<file path="config.mk">
export PLATFORM = asap7
export DESIGN_NAME = bcd_display_driver
export DESIGN_NICKNAME = d
export VERILOG_FILES = /design/src/rtl/bcd_display_driver.sv
export SDC_FILE = /design/constraint.sdc
export NUM_CORES = 1
export LEC_CHECK = 0
export BUFFER_PORTS_ARGS = -buffer_cell BUFx2_ASAP7_75t_R
export CAP_MARGIN = 20
export CORE_AREA = 1.2 1.2 13.2 13.4
export CORNER = WC
export DETAILED_ROUTE_END_ITERATION = 12
export DIE_AREA = 0 0 14.4 14.6
export PLACE_DENSITY = 0.69
export SKIP_CTS_REPAIR_TIMING = 1
export SLEW_MARGIN = 10
export SYNTH_ARGS = -nofsm -noshare
export SYNTH_HDL_FRONTEND = slang
export SYNTH_SLANG_ARGS = --single-unit
</file>
<file path="constraint.sdc">
# times in ps, capacitances in fF
create_clock -name clk -period 630 [get_ports clk]
set_clock_uncertainty 10 [all_clocks]
set_input_delay 63 -clock clk [delete_from_list [all_inputs] [get_ports clk]]
set_output_delay 63 -clock clk [all_outputs]
set_load 1 [all_outputs]
</file>
<file path="src/rtl/bcd_display_driver.sv">
`default_nettype none
// ============================================================================
// Module   : bcd_display_driver
// Purpose  : Converts a 14-bit binary value to four packed BCD digits with a
//            serial double-dabble engine, and drives a 4-digit multiplexed
//            7-segment display (active-low anodes and segments) from the
//            latched result. Values above 9999 are flagged and shown as dashes.
// Revision : 1.0 - initial release
// ============================================================================
module bcd_display_driver #(
  parameter int REFRESH_DIV = 1000,  // clock cycles each digit is driven
  parameter bit BLANK_LZ    = 1'b1   // 1 = blank leading zeros
) (
  input  logic        clk,
  input  logic        rst_n,
  input  logic [13:0] bin_in,
  output logic [15:0] bcd_out,
  output logic        busy,
  output logic        done,
  output logic        ovf,
  output logic [3:0]  an_n,
  output logic [6:0]  seg_n
);

  // --------------------------------------------------------------------------
  // Constants
  // --------------------------------------------------------------------------
  localparam int          CNT_W      = (REFRESH_DIV > 1) ? $clog2(REFRESH_DIV) : 1;
  localparam logic [13:0] MAX_BCD    = 14'd9999;
  localparam logic [3:0]  LAST_SHIFT = 4'd13;   // index of the 14th shift cycle
  localparam logic [6:0]  SEG_BLANK  = 7'h7F;
  localparam logic [6:0]  SEG_DASH   = 7'h3F;

  typedef enum logic [0:0] {
    IDLE  = 1'b0,
    SHIFT = 1'b1
  } state_t;

  // --------------------------------------------------------------------------
  // Converter state
  // --------------------------------------------------------------------------
  state_t      state;
  logic [13:0] last_val;
  logic [29:0] sr;        // {bcd[15:0], bin[13:0]} double-dabble working register
  logic [29:0] sr_adj;
  logic [29:0] sr_next;
  logic [3:0]  shift_cnt;

  // One double-dabble step: add 3 to every BCD nibble >= 5, then shift left.
  always_comb begin
    sr_adj = sr;
    for (int i = 0; i < 4; i++) begin
      if (sr[14 + 4*i +: 4] >= 4'd5) begin
        sr_adj[14 + 4*i +: 4] = sr[14 + 4*i +: 4] + 4'd3;
      end
    end
    sr_next = sr_adj << 1;
  end

  // Converter FSM: detects input changes, runs 14 shift steps, latches result.
  always_ff @(posedge clk) begin
    if (!rst_n) begin
      state     <= IDLE;
      last_val  <= '0;
      bcd_out   <= '0;
      busy      <= 1'b0;
      done      <= 1'b0;
      ovf       <= 1'b0;
      sr        <= '0;
      shift_cnt <= '0;
    end else begin
      done <= 1'b0;
      case (state)
        IDLE: begin
          if (bin_in != last_val) begin
            last_val <= bin_in;
            if (bin_in > MAX_BCD) begin
              // Out-of-range value is flagged immediately without converting.
              bcd_out <= '0;
              ovf     <= 1'b1;
              done    <= 1'b1;
            end else begin
              sr        <= {16'h0000, bin_in};
              shift_cnt <= '0;
              busy      <= 1'b1;
              state     <= SHIFT;
            end
          end
        end
        SHIFT: begin
          // bin_in is deliberately not looked at here; IDLE re-compares later.
          sr        <= sr_next;
          shift_cnt <= shift_cnt + 4'd1;
          if (shift_cnt == LAST_SHIFT) begin
            bcd_out <= sr_next[29:14];
            ovf     <= 1'b0;
            busy    <= 1'b0;
            done    <= 1'b1;
            state   <= IDLE;
          end
        end
        default: begin
          state <= IDLE;
          busy  <= 1'b0;
        end
      endcase
    end
  end

  // --------------------------------------------------------------------------
  // Display multiplexer
  // --------------------------------------------------------------------------
  logic [CNT_W-1:0] ref_cnt;
  logic [1:0]       dig_idx;
  logic [1:0]       dig_next;
  logic             ref_wrap;
  logic [3:0]       dig_val;
  logic [3:0]       lead_zero;  // bit k: digit k and all higher digits are zero
  logic [6:0]       seg_sel;

  // Next digit index: advance once per refresh period.
  always_comb begin
    ref_wrap = (ref_cnt == CNT_W'(REFRESH_DIV - 1));
    dig_next = ref_wrap ? (dig_idx + 2'd1) : dig_idx;
  end

  // Segment pattern for the digit that will be enabled next cycle.
  always_comb begin
    lead_zero[3] = (bcd_out[15:12] == 4'd0);
    lead_zero[2] = lead_zero[3] && (bcd_out[11:8] == 4'd0);
    lead_zero[1] = lead_zero[2] && (bcd_out[7:4]  == 4'd0);
    lead_zero[0] = lead_zero[1] && (bcd_out[3:0]  == 4'd0);

    case (dig_next)
      2'd0:    dig_val = bcd_out[3:0];
      2'd1:    dig_val = bcd_out[7:4];
      2'd2:    dig_val = bcd_out[11:8];
      default: dig_val = bcd_out[15:12];
    endcase

    if (ovf) begin
      seg_sel = SEG_DASH;
    end else if (BLANK_LZ && (dig_next != 2'd0) && lead_zero[dig_next]) begin
      // The ones digit is never blanked so a zero value still reads "0".
      seg_sel = SEG_BLANK;
    end else begin
      case (dig_val)
        4'd0:    seg_sel = 7'h40;
        4'd1:    seg_sel = 7'h79;
        4'd2:    seg_sel = 7'h24;
        4'd3:    seg_sel = 7'h30;
        4'd4:    seg_sel = 7'h19;
        4'd5:    seg_sel = 7'h12;
        4'd6:    seg_sel = 7'h02;
        4'd7:    seg_sel = 7'h78;
        4'd8:    seg_sel = 7'h00;
        4'd9:    seg_sel = 7'h10;
        default: seg_sel = SEG_BLANK;
      endcase
    end
  end

  // Refresh counter, digit index and registered anode/segment drive.
  always_ff @(posedge clk) begin
    if (!rst_n) begin
      ref_cnt <= '0;
      dig_idx <= 2'd0;
      an_n    <= 4'b1110;
      seg_n   <= 7'h40;
    end else begin
      ref_cnt <= ref_wrap ? '0 : (ref_cnt + CNT_W'(1));
      dig_idx <= dig_next;
      an_n    <= ~(4'b0001 << dig_next);
      seg_n   <= seg_sel;
    end
  end

endmodule
`default_nettype wire

</file>
==> impl_metrics.ini, run 1 <==
[detailed_routing]
drt_iter0_drc = 153
dr.pass1.iters = 3
drc_errors = 0
wl_m3_microns = 587
vias = 4657
wire_per_inst_microns = 1.79
ant_nets = 0
wl_m4_microns = 64
wl_m2_microns = 517
routed_wl_mm = 1.21
vias_per_cell = 6.87

[sta]
fin_crit_ps = 575
setup_viol = 0
rsz0062_at_grt = no
worst_pin_slew_ps = 195
finalHoldViolations = 0
fin_tns_setup_ps = 0
fmax_mhz = 1740
maxSlewViolCount = 0
fin_crit_sh = 0.913
finalHoldWorstSlack_ps = 9.11
worst_slew_margin_rel = 0.391

[pwr]
powerDensity_nw_per_um2 = 3380
p_int_w = 0.000192
p_leak_nw = 1000
ir_drop_mv = 1.06
switching_power_w = 0.0000608
seqPwrFrac = 0.564
power_frac_clock = 0.319
p_sw_frac = 0.239
combPwrFrac = 0.117

[finish]
area_delta_synth_final_pct = 7.50
n_antenna_cell = 0
fin_nets = 601
layout-drive-gt1-share = 0.386
design_area_sq_um = 75.2

[worst_hold_path]
hp-class = input pin to flop

[clock_tree]
cts_root_buf = BUFx4
clkTransAtPathRegs_ps = 38
cts_sinks = 91
cts-buffers-inserted = 9
insertion_delay_ps = 94
cts_tree = done
ctsHtreeMaxLevel = 3
clk_path_buf_depth = 2

[placed_design]
dpl_cell_area_sq_um = 73.2
port_buffers = 45
gp_congestion = 0.537
dpl.hpwl_microns = 886

[synthesis]
netlist_instances = 563
avgSynthCellArea_sq_um = 0.124
seq_area_frac_synth = 0.379
yosys.cell_count.top_type = DFFHQNx1
synth-main-ff-cell = DFFHQNx1
synth_top_area_frac = 0.379
synth_seq_cells = 91
synth-simple-area-share = 0.256
synth_area_sq_um = 70.0
yosys.cell_types.count = 34
synth_adder_area_share = 0
synth_top_cell_by_area = DFFHQNx1
async_reset_ff_frac = 0
yosys_warnings = 1
synth.area.top_cells = DFFHQNx1 38%, OA21x2 8.2%, NOR2x1 6.8%
ys_top_cells_by_count = 91 x DFFHQNx1, 59 x INVx1, 56 x OA21x2
synth_xor_area_frac = 0.0344
synth_compound_area_frac = 0.243
synth_comb_area_leader = simple AND/OR/NAND/NOR gates
syn_nets = 579

[grt]
gr-total-overflow = 0
grt_pass1_vias = 4299
grt_max_degree = 41
grt_use_total = 0.0712
grt_pass1_wl_mm = 1.96

[floorplanning]
die_h_microns = 14.6
start_util = 0.493
dieArea_sq_um = 210
std_cell_rows = 44
die-width_microns = 14.4
core_area_sq_um = 142
pin_count = 46

[critical_path]
cp.required_ps = 698
cpPeakStageDelay_ps = 101
path_buf_inv = 1
startpoint_type = flop
worstPathMaxFanout = 9
crit_type = flop to flop
path_cells = INVx1, OR4x1, OR5x1, AND2x2, OA222x2, NAND2x2, AND4x1, OA21x2
slowest_stage = OR5x1
worstPathArrival_ps = 643
cp-end-kind = flop
cp_top_family = simple AND/OR/NAND/NOR gates

[job]
max_cap_violations = 0

[status]
outcome = complete, no violations
==> cell type report <==
type / count / area (sq um)
Tap cell: 88 / 2.57
Inverter: 60 / 2.64
Clock buffer: 16 / 1.78
Timing Repair Buffer: 57 / 4.39
Multi-Input combinational cell: 366 / 37.3
Sequential cell: 91 / 26.6
Fill cell: 759 / 66.6
==> placed cells by master (no fill, tap or decap), types with 2 or more instances in the layout <==
cell type | Yosys | routed
OR2x2 | 12 | 12
AND3x1 | 20 | 20
BUFx2 | 40 | 56
AOI211x1 | 2 | 2
OA211x2 | 23 | 23
AOI21x1 | 9 | 9
AND4x1 | 8 | 8
XOR2x2 | 9 | 9
BUFx6f | 1 | 3
NOR2x1 | 54 | 54
OAI21x1 | 12 | 12
AO22x1 | 13 | 13
OR3x1 | 16 | 16
BUFx4f | 0 | 2
OA222x2 | 3 | 3
OA21x2 | 56 | 56
OA22x2 | 3 | 3
BUFx4 | 0 | 9
DFFHQNx1 | 91 | 90
OR5x1 | 3 | 3
INVx1 | 59 | 59
NAND2x1 | 41 | 41
XNOR2x2 | 6 | 6
OR4x1 | 3 | 3
AO21x1 | 27 | 27
BUFx10 | 0 | 2
AND2x2 | 38 | 38
==> cells by family after synthesis <==
| kind of cell | after synthesis |
|---|---|
| AND/OR/NAND/NOR | 199 |
| AO/OA/AOI/OAI | 152 |
| buffers and inverters | 106 |
| flip-flops | 91 |
| XOR/XNOR | 15 |
==> per-stage QoR <==
| stage | total power, W | cells | utilization | worst slack [ps] |
|---|---|---|---|---|
| floorplan | 0.000175 | 563 | - | 52.4 |
| global placement | 0.000178 | 660 | 0.516 | 25.8 |
| detailed placement | 0.000179 | 660 | 0.516 | 15.1 |
| CTS | 0.000256 | 676 | 0.529 | 15.9 |
| global route | 0.000262 | 678 | 0.530 | 34.1 |
| finish | 0.000254 | 678 | 0.530 | 54.6 |
==> flip-flops by register name, indices dropped and copies added, names as in the netlist <==
register	count
ovf	1
seg_n	7
sr	30
shift_cnt	4
done	1
state	1
ref_cnt	10
busy	1
bcd_out	16
an_n	4
last_val	14
dig_idx	2
==> per-layer routing <==
metal  track usage  share of wire  vias up
M5          0.0278          0.035        0
M7               0              0        -
M2           0.161           0.43     2522
M1               -              -     1912
M3           0.142           0.48      176
M4          0.0158          0.053       47
M6               0              0        0
==> power groups by stage <==
stage / Combinational (W) / Sequential (W) / Clock, W
final: 0.0000297 / 0.000143 / 0.0000810
after global routing: 0.0000314 / 0.000144 / 0.0000864
after global placement: 0.0000295 / 0.000149 / 0
after CTS: 0.0000298 / 0.000143 / 0.0000824
after floorplan: 0.0000264 / 0.000149 / 0
after detailed placement: 0.0000297 / 0.000149 / 0
==> final timing paths <==
kind / start / endpoint / slack, ps / depth (start not counted)
max: ref_cnt[3] / seg_n[1] / 55 / 8
min: bin_in[1] / last_val[1] / 9 / 2
max reg2reg: ref_cnt[3] / seg_n[1] / 55 / 8
min reg2reg: ref_cnt[2] / ref_cnt[2] / 93 / 2
No activity file was read; power rests on OpenSTA's default activity.
==> run 2: changes to the inputs <==
--- a/config.mk
+++ b/config.mk
@@ -7,11 +7,13 @@
 export LEC_CHECK = 0
 export BUFFER_PORTS_ARGS = -buffer_cell BUFx2_ASAP7_75t_R
 export CAP_MARGIN = 20
-export CORE_AREA = 1.2 1.2 13.2 13.4
+export CELL_PAD_IN_SITES_DETAIL_PLACEMENT = 1
+export CELL_PAD_IN_SITES_GLOBAL_PLACEMENT = 1
+export CORE_AREA = 1.2 1.2 13.4 13.6
 export CORNER = WC
 export DETAILED_ROUTE_END_ITERATION = 12
-export DIE_AREA = 0 0 14.4 14.6
-export PLACE_DENSITY = 0.69
+export DIE_AREA = 0 0 14.6 14.8
+export PLACE_DENSITY_LB_ADDON = 0.1
 export SKIP_CTS_REPAIR_TIMING = 1
 export SLEW_MARGIN = 10
 export SYNTH_ARGS = -nofsm -noshare
==> run 2 against run 1 <==
Compared with the run above: via count increased by 1.7%; clock-buffer cell count down 4; sequential power barely moved; global-route usage rose by 0.90 points.
==> impl_metrics.ini, run 2 (synthesized netlist as in run 1, its figures left out) <==
[status]
outcome = complete, no violations

[critical_path]
worstPathArrival_ps = 663
reg2reg_from = ref_cnt[0]
cpPeakStageDelay_ps = 103
path_cells = OR3x1, NOR3x1, AO21x1, OAI21x1, AOI211x1, NAND3x1, AND4x1, OA21x2
crit_path_start = ref_cnt[0]
startpoint_type = flop
cp.required_ps = 695
worstPathMaxFanout = 8
crit_type = flop to flop
cp_top_family = compound AO/OA/AOI/OAI gates
path_buf_inv = 0
slowest_stage = DFFHQNx1
cp-end-kind = flop

[sta]
fin_tns_setup_ps = 0
fin_crit_ps = 597
maxSlewViolCount = 0
fin_crit_sh = 0.948
worst_pin_slew_ps = 188
rsz0062_at_grt = no
setup_viol = 0
finalHoldWorstSlack_ps = 7.33
fmax_mhz = 1670
finalHoldViolations = 0
worst_slew_margin_rel = 0.412

[pwr]
p_int_w = 0.000184
combPwrFrac = 0.120
switching_power_w = 0.0000639
p_leak_nw = 988
ir_drop_mv = 0.901
power_frac_clock = 0.302
p_sw_frac = 0.257
seqPwrFrac = 0.577
powerDensity_nw_per_um2 = 3320

[worst_hold_path]
hp-class = input pin to flop
hp-start = bin_in[3]

[grt]
grt_pass1_wl_mm = 2.22
gr-total-overflow = 0
grt_max_degree = 37
grt_use_total = 0.0802
grt_pass1_vias = 4648

[detailed_routing]
drc_errors = 0
vias = 4734
ant_nets = 0
routed_wl_mm = 1.37
drt_iter0_drc = 74
wire_per_inst_microns = 2.01
vias_per_cell = 6.98
dr.pass1.iters = 4

[finish]
regMostFlops = sr
final_common_cell = DFFHQNx1
n_antenna_cell = 0
largest_reg_flops = 30
reg.largest.list = sr (30), bcd_out (16), last_val (14)
area_delta_synth_final_pct = 6.88
fin_nets = 599
layout-drive-gt1-share = 0.384
layout_common_cells = 90 x DFFHQNx1, 59 x INVx1, 56 x OA21x2

[floorplanning]
die_h_microns = 14.8
pin_count = 46
die-width_microns = 14.6
core_area_sq_um = 148
start_util = 0.474
std_cell_rows = 45
dieArea_sq_um = 216

[clock_tree]
ctsHtreeMaxLevel = 3
cts_tree = done
clkTransAtPathRegs_ps = 42
clk_path_buf_depth = 2
insertion_delay_ps = 96
cts_sinks = 91
cts_root_buf = BUFx4
cts-buffers-inserted = 9

[placed_design]
port_buffers = 45
dpl.hpwl_mm = 1.02
gp_congestion = 0.538

[job]
max_cap_violations = 0
## run 2: layout make-up
type	instances	area [sq um]
Fill cell	1027	72.9
Multi-Input combinational cell	366	37.3
Sequential cell	91	26.6
Timing Repair Buffer	55	4.11
Inverter	60	2.64
Tap cell	90	2.62
Clock buffer	12	1.27
Clock inverter	4	0.292
## run 2: metrics by stage
step / util / setup slack (ps) / total power (W) / cells / cell area, sq um
2_1_floorplan: - / 52.4 / 0.000175 / 563 / 70.0
3_3_place_gp: 0.495 / 53.2 / 0.000179 / 661 / 73.1
3_5_place_dp: 0.495 / 37.5 / 0.000179 / 661 / 73.1
4_1_cts: 0.506 / 33.6 / 0.000250 / 677 / 74.7
5_1_grt: 0.506 / 3.07 / 0.000256 / 678 / 74.8
6_report: 0.506 / 32.6 / 0.000249 / 678 / 74.8
## run 2: power by group through the flow
| stage | clock, W | combinational, W | sequential, W |
|---|---|---|---|
| after floorplan | 0 | 0.0000264 | 0.000149 |
| after global placement | 0 | 0.0000297 | 0.000149 |
| after detailed placement | 0 | 0.0000300 | 0.000149 |
| after CTS | 0.0000768 | 0.0000301 | 0.000143 |
| after global routing | 0.0000807 | 0.0000319 | 0.000144 |
| final | 0.0000752 | 0.0000299 | 0.000143 |
## run 2: final timing paths
path	to	slack [ps]	depth (start not counted)
worst max register to register	seg_n[1]	33	8
worst max-delay path	seg_n[1]	33	8
worst min-delay path	last_val[3]	7	2
worst min register to register	ref_cnt[2]	90	2
## run 2: metal layers
metal	wire length, microns	vias up	GRT usage	part of all wire
M7	0	-	0	0
M6	0	0	0	0
M5	47	0	0.0290	0.034
M2	584	2637	0.178	0.43
M4	51	41	0.0158	0.037
M3	681	148	0.165	0.50
M1	-	1908	-	-
## run 2: worst reg2reg max path, delay by kind of cell, from the launching register on
family             cells  stage delay, ps
AOI/OAI and AO/OA      4             237
and+or+nand+nor        4             227
DFF                    1             103
==> run 3: changes to the inputs <==
--- a/config.mk
+++ b/config.mk
@@ -5,14 +5,16 @@
 export SDC_FILE = /design/constraint.sdc
 export NUM_CORES = 1
 export LEC_CHECK = 0
+export ABC_AREA = 1
 export BUFFER_PORTS_ARGS = -buffer_cell BUFx2_ASAP7_75t_R
 export CAP_MARGIN = 20
 export CELL_PAD_IN_SITES_DETAIL_PLACEMENT = 1
 export CELL_PAD_IN_SITES_GLOBAL_PLACEMENT = 1
-export CORE_AREA = 1.2 1.2 13.4 13.6
+export CORE_AREA = 1.2 1.2 13.5 13.7
 export CORNER = WC
+export CTS_CLUSTER_SIZE = 30
 export DETAILED_ROUTE_END_ITERATION = 12
-export DIE_AREA = 0 0 14.6 14.8
+export DIE_AREA = 0 0 14.7 14.9
 export PLACE_DENSITY_LB_ADDON = 0.1
 export SKIP_CTS_REPAIR_TIMING = 1
 export SLEW_MARGIN = 10
==> run 3 against run 2 <==
Compared with the run above: global-route usage down 0.55 points; final cell count increased by 4.9%; via count is 3.0% lower; clock power rose by 14%; area after synthesis increased by 1.4%; die area rose by 1.4%; setup slack improved by 19 ps; maximum frequency is 3.2% higher; sequential share of layout area decreased by 1.4 points; register-to-register slack gained 19 ps; highest routed layer unchanged.
==> impl_metrics.ini, run 3 <==
[status]
outcome = complete, no violations

[detailed_routing]
drt_iter0_drc = 91
drc_errors = 0
vias_per_cell = 6.46
dr.pass1.iters = 3
wl_m3_microns = 663
wire_per_inst_microns = 1.83
ant_nets = 0
routed_wl_mm = 1.30
wl_m4_microns = 53
vias = 4594
wl_m2_microns = 554

[synthesis]
async_reset_ff_frac = 0
synth_top_cell_by_area = DFFHQNx1
syn_nets = 591
seq_area_frac_synth = 0.374
synth_area_sq_um = 70.9
netlist_instances = 575
avgSynthCellArea_sq_um = 0.123
synth_top_area_frac = 0.374
yosys_warnings = 1
synth_seq_cells = 91
yosys.cell_types.count = 30
ys_top_cells_by_count = 91 x DFFHQNx1, 71 x INVx1, 67 x NAND2x1, 67 x NOR2x1, 39 x AOI21x1
synth.area.top_cells = DFFHQNx1 37%, NAND2x1 8.3%, NOR2x1 8.3%
synth-main-ff-cell = DFFHQNx1
yosys.cell_count.top_type = DFFHQNx1

[finish]
layout_common_cells = 90 x DFFHQNx1, 70 x INVx1, 67 x NAND2x1, 67 x NOR2x1, 56 x BUFx2
fin_nets = 632
design_area_sq_um = 77.8
regMostFlops = sr
largest_reg_flops = 30
fin_cells = 711
area_delta_synth_final_pct = 9.64
reg.largest.list = sr (30), bcd_out (16), last_val (14)
layout-drive-gt1-share = 0.324
n_antenna_cell = 0
final_common_cell = DFFHQNx1
post-route-util = 0.522

[placed_design]
dpl_cell_area_sq_um = 75.4
gp_congestion = 0.539
port_buffers = 45
dpl.hpwl_microns = 988
pre_cts_ws_ps = 53.3
placed_cells = 688

[clock_tree]
cts_sinks = 91
cts-buffers-inserted = 9
insertion_delay_ps = 96
ctsHtreeMaxLevel = 3
clk_path_buf_depth = 2
cts_tree = done
clkTransAtPathRegs_ps = 43
cts_root_buf = BUFx4

[sta]
fmax_mhz = 1730
setup_viol = 0
fin_ws_ps = 51.4
finalHoldViolations = 0
fin_crit_sh = 0.918
worst_slew_margin_rel = 0.346
fin_tns_setup_ps = 0
rsz0062_at_grt = no
fin_crit_ps = 579
maxSlewViolCount = 0
worst_pin_slew_ps = 209

[pwr]
ir_drop_mv = 1.18
powerDensity_nw_per_um2 = 3480
p_leak_nw = 967

[floorplanning]
pin_count = 46
start_util = 0.476
dieArea_sq_um = 219
die_h_microns = 14.9
core_area_sq_um = 149
die-width_microns = 14.7
std_cell_rows = 45

[grt]
gr-total-overflow = 0
grt_pass1_vias = 4609
grt_use_total = 0.0747
grt_pass1_wl_mm = 2.15
grt_max_degree = 49

[critical_path]
worstPathArrival_ps = 642
cp.required_ps = 693
worstPathMaxFanout = 7
crit_type = flop to flop
r2r_setup_slack_ps = 51
cp-end-kind = flop
startpoint_type = flop

[job]
max_cap_violations = 0

[worst_hold_path]
hp-class = input pin to flop
-- run 3: routing by layer --
layer,global-route usage,vias up,part of all wire
M1,-,1914,-
M2,0.166,2542,0.43
M3,0.156,103,0.51
M4,0.0170,35,0.041
M5,0.0223,0,0.022
M6,0,0,0
M7,0,-,0
-- run 3: layout make-up --
class,count,area [sq um]
fillers,1054,71.2
multi-input cells,375,38.6
flip-flops and latches,91,26.6
repair buffers,61,4.58
inverters,78,3.57
well taps,90,2.62
clock buffers,11,1.47
clock inverters,5,0.394
-- run 3: cells by family after synthesis --
kind of cell              count (synthesis)  synth area share
AOI/OAI and AO/OA                       143             0.225
xor gates and xnor gates                 12            0.0271
buffers and inverters                   109            0.0820
DFF                                      91             0.374
and+or+nand+nor                         220             0.292
-- run 3: worst paths after layout --
path,from,end,cells after the start
worst max-delay path,ref_cnt[0],seg_n[2],12
worst min-delay path,bin_in[9],last_val[9],2
worst max register to register,ref_cnt[0],seg_n[2],12
worst min register to register,shift_cnt[1],shift_cnt[1],1
-- run 3: report_power, final --
part / total (W) / internal [W] / leakage, nW / switching (W)
combinational: 0.0000398 / 0.0000178 / 689 / 0.0000213
clock: 0.0000855 / 0.0000378 / 32.6 / 0.0000477
sequential: 0.000145 / 0.000141 / 245 / 0.00000405
total: 0.000270 / 0.000196 / 967 / 0.0000730
-- run 3: worst max-delay path, cell delays in order, from the launching register on --
cell and delay (ps):
DFFHQNx1 107, NOR2x2 36, INVx3 19, NOR2x2 31, INVx4 22, OAI21x1 27, AOI21x1 70, NAND2x2 25
OAI21x1 26, NOR2x2 38, NAND2x2 33, AOI211x1 75, AOI21x1 33
-- run 3: through the flow --
step	total power, W	hold WS (ps)
2_1_floorplan	0.000183	64.7
3_3_place_gp	0.000190	70.1
3_5_place_dp	0.000190	73.4
4_1_cts	0.000272	-10.1
5_1_grt	0.000278	1.96
6_report	0.000270	10.2
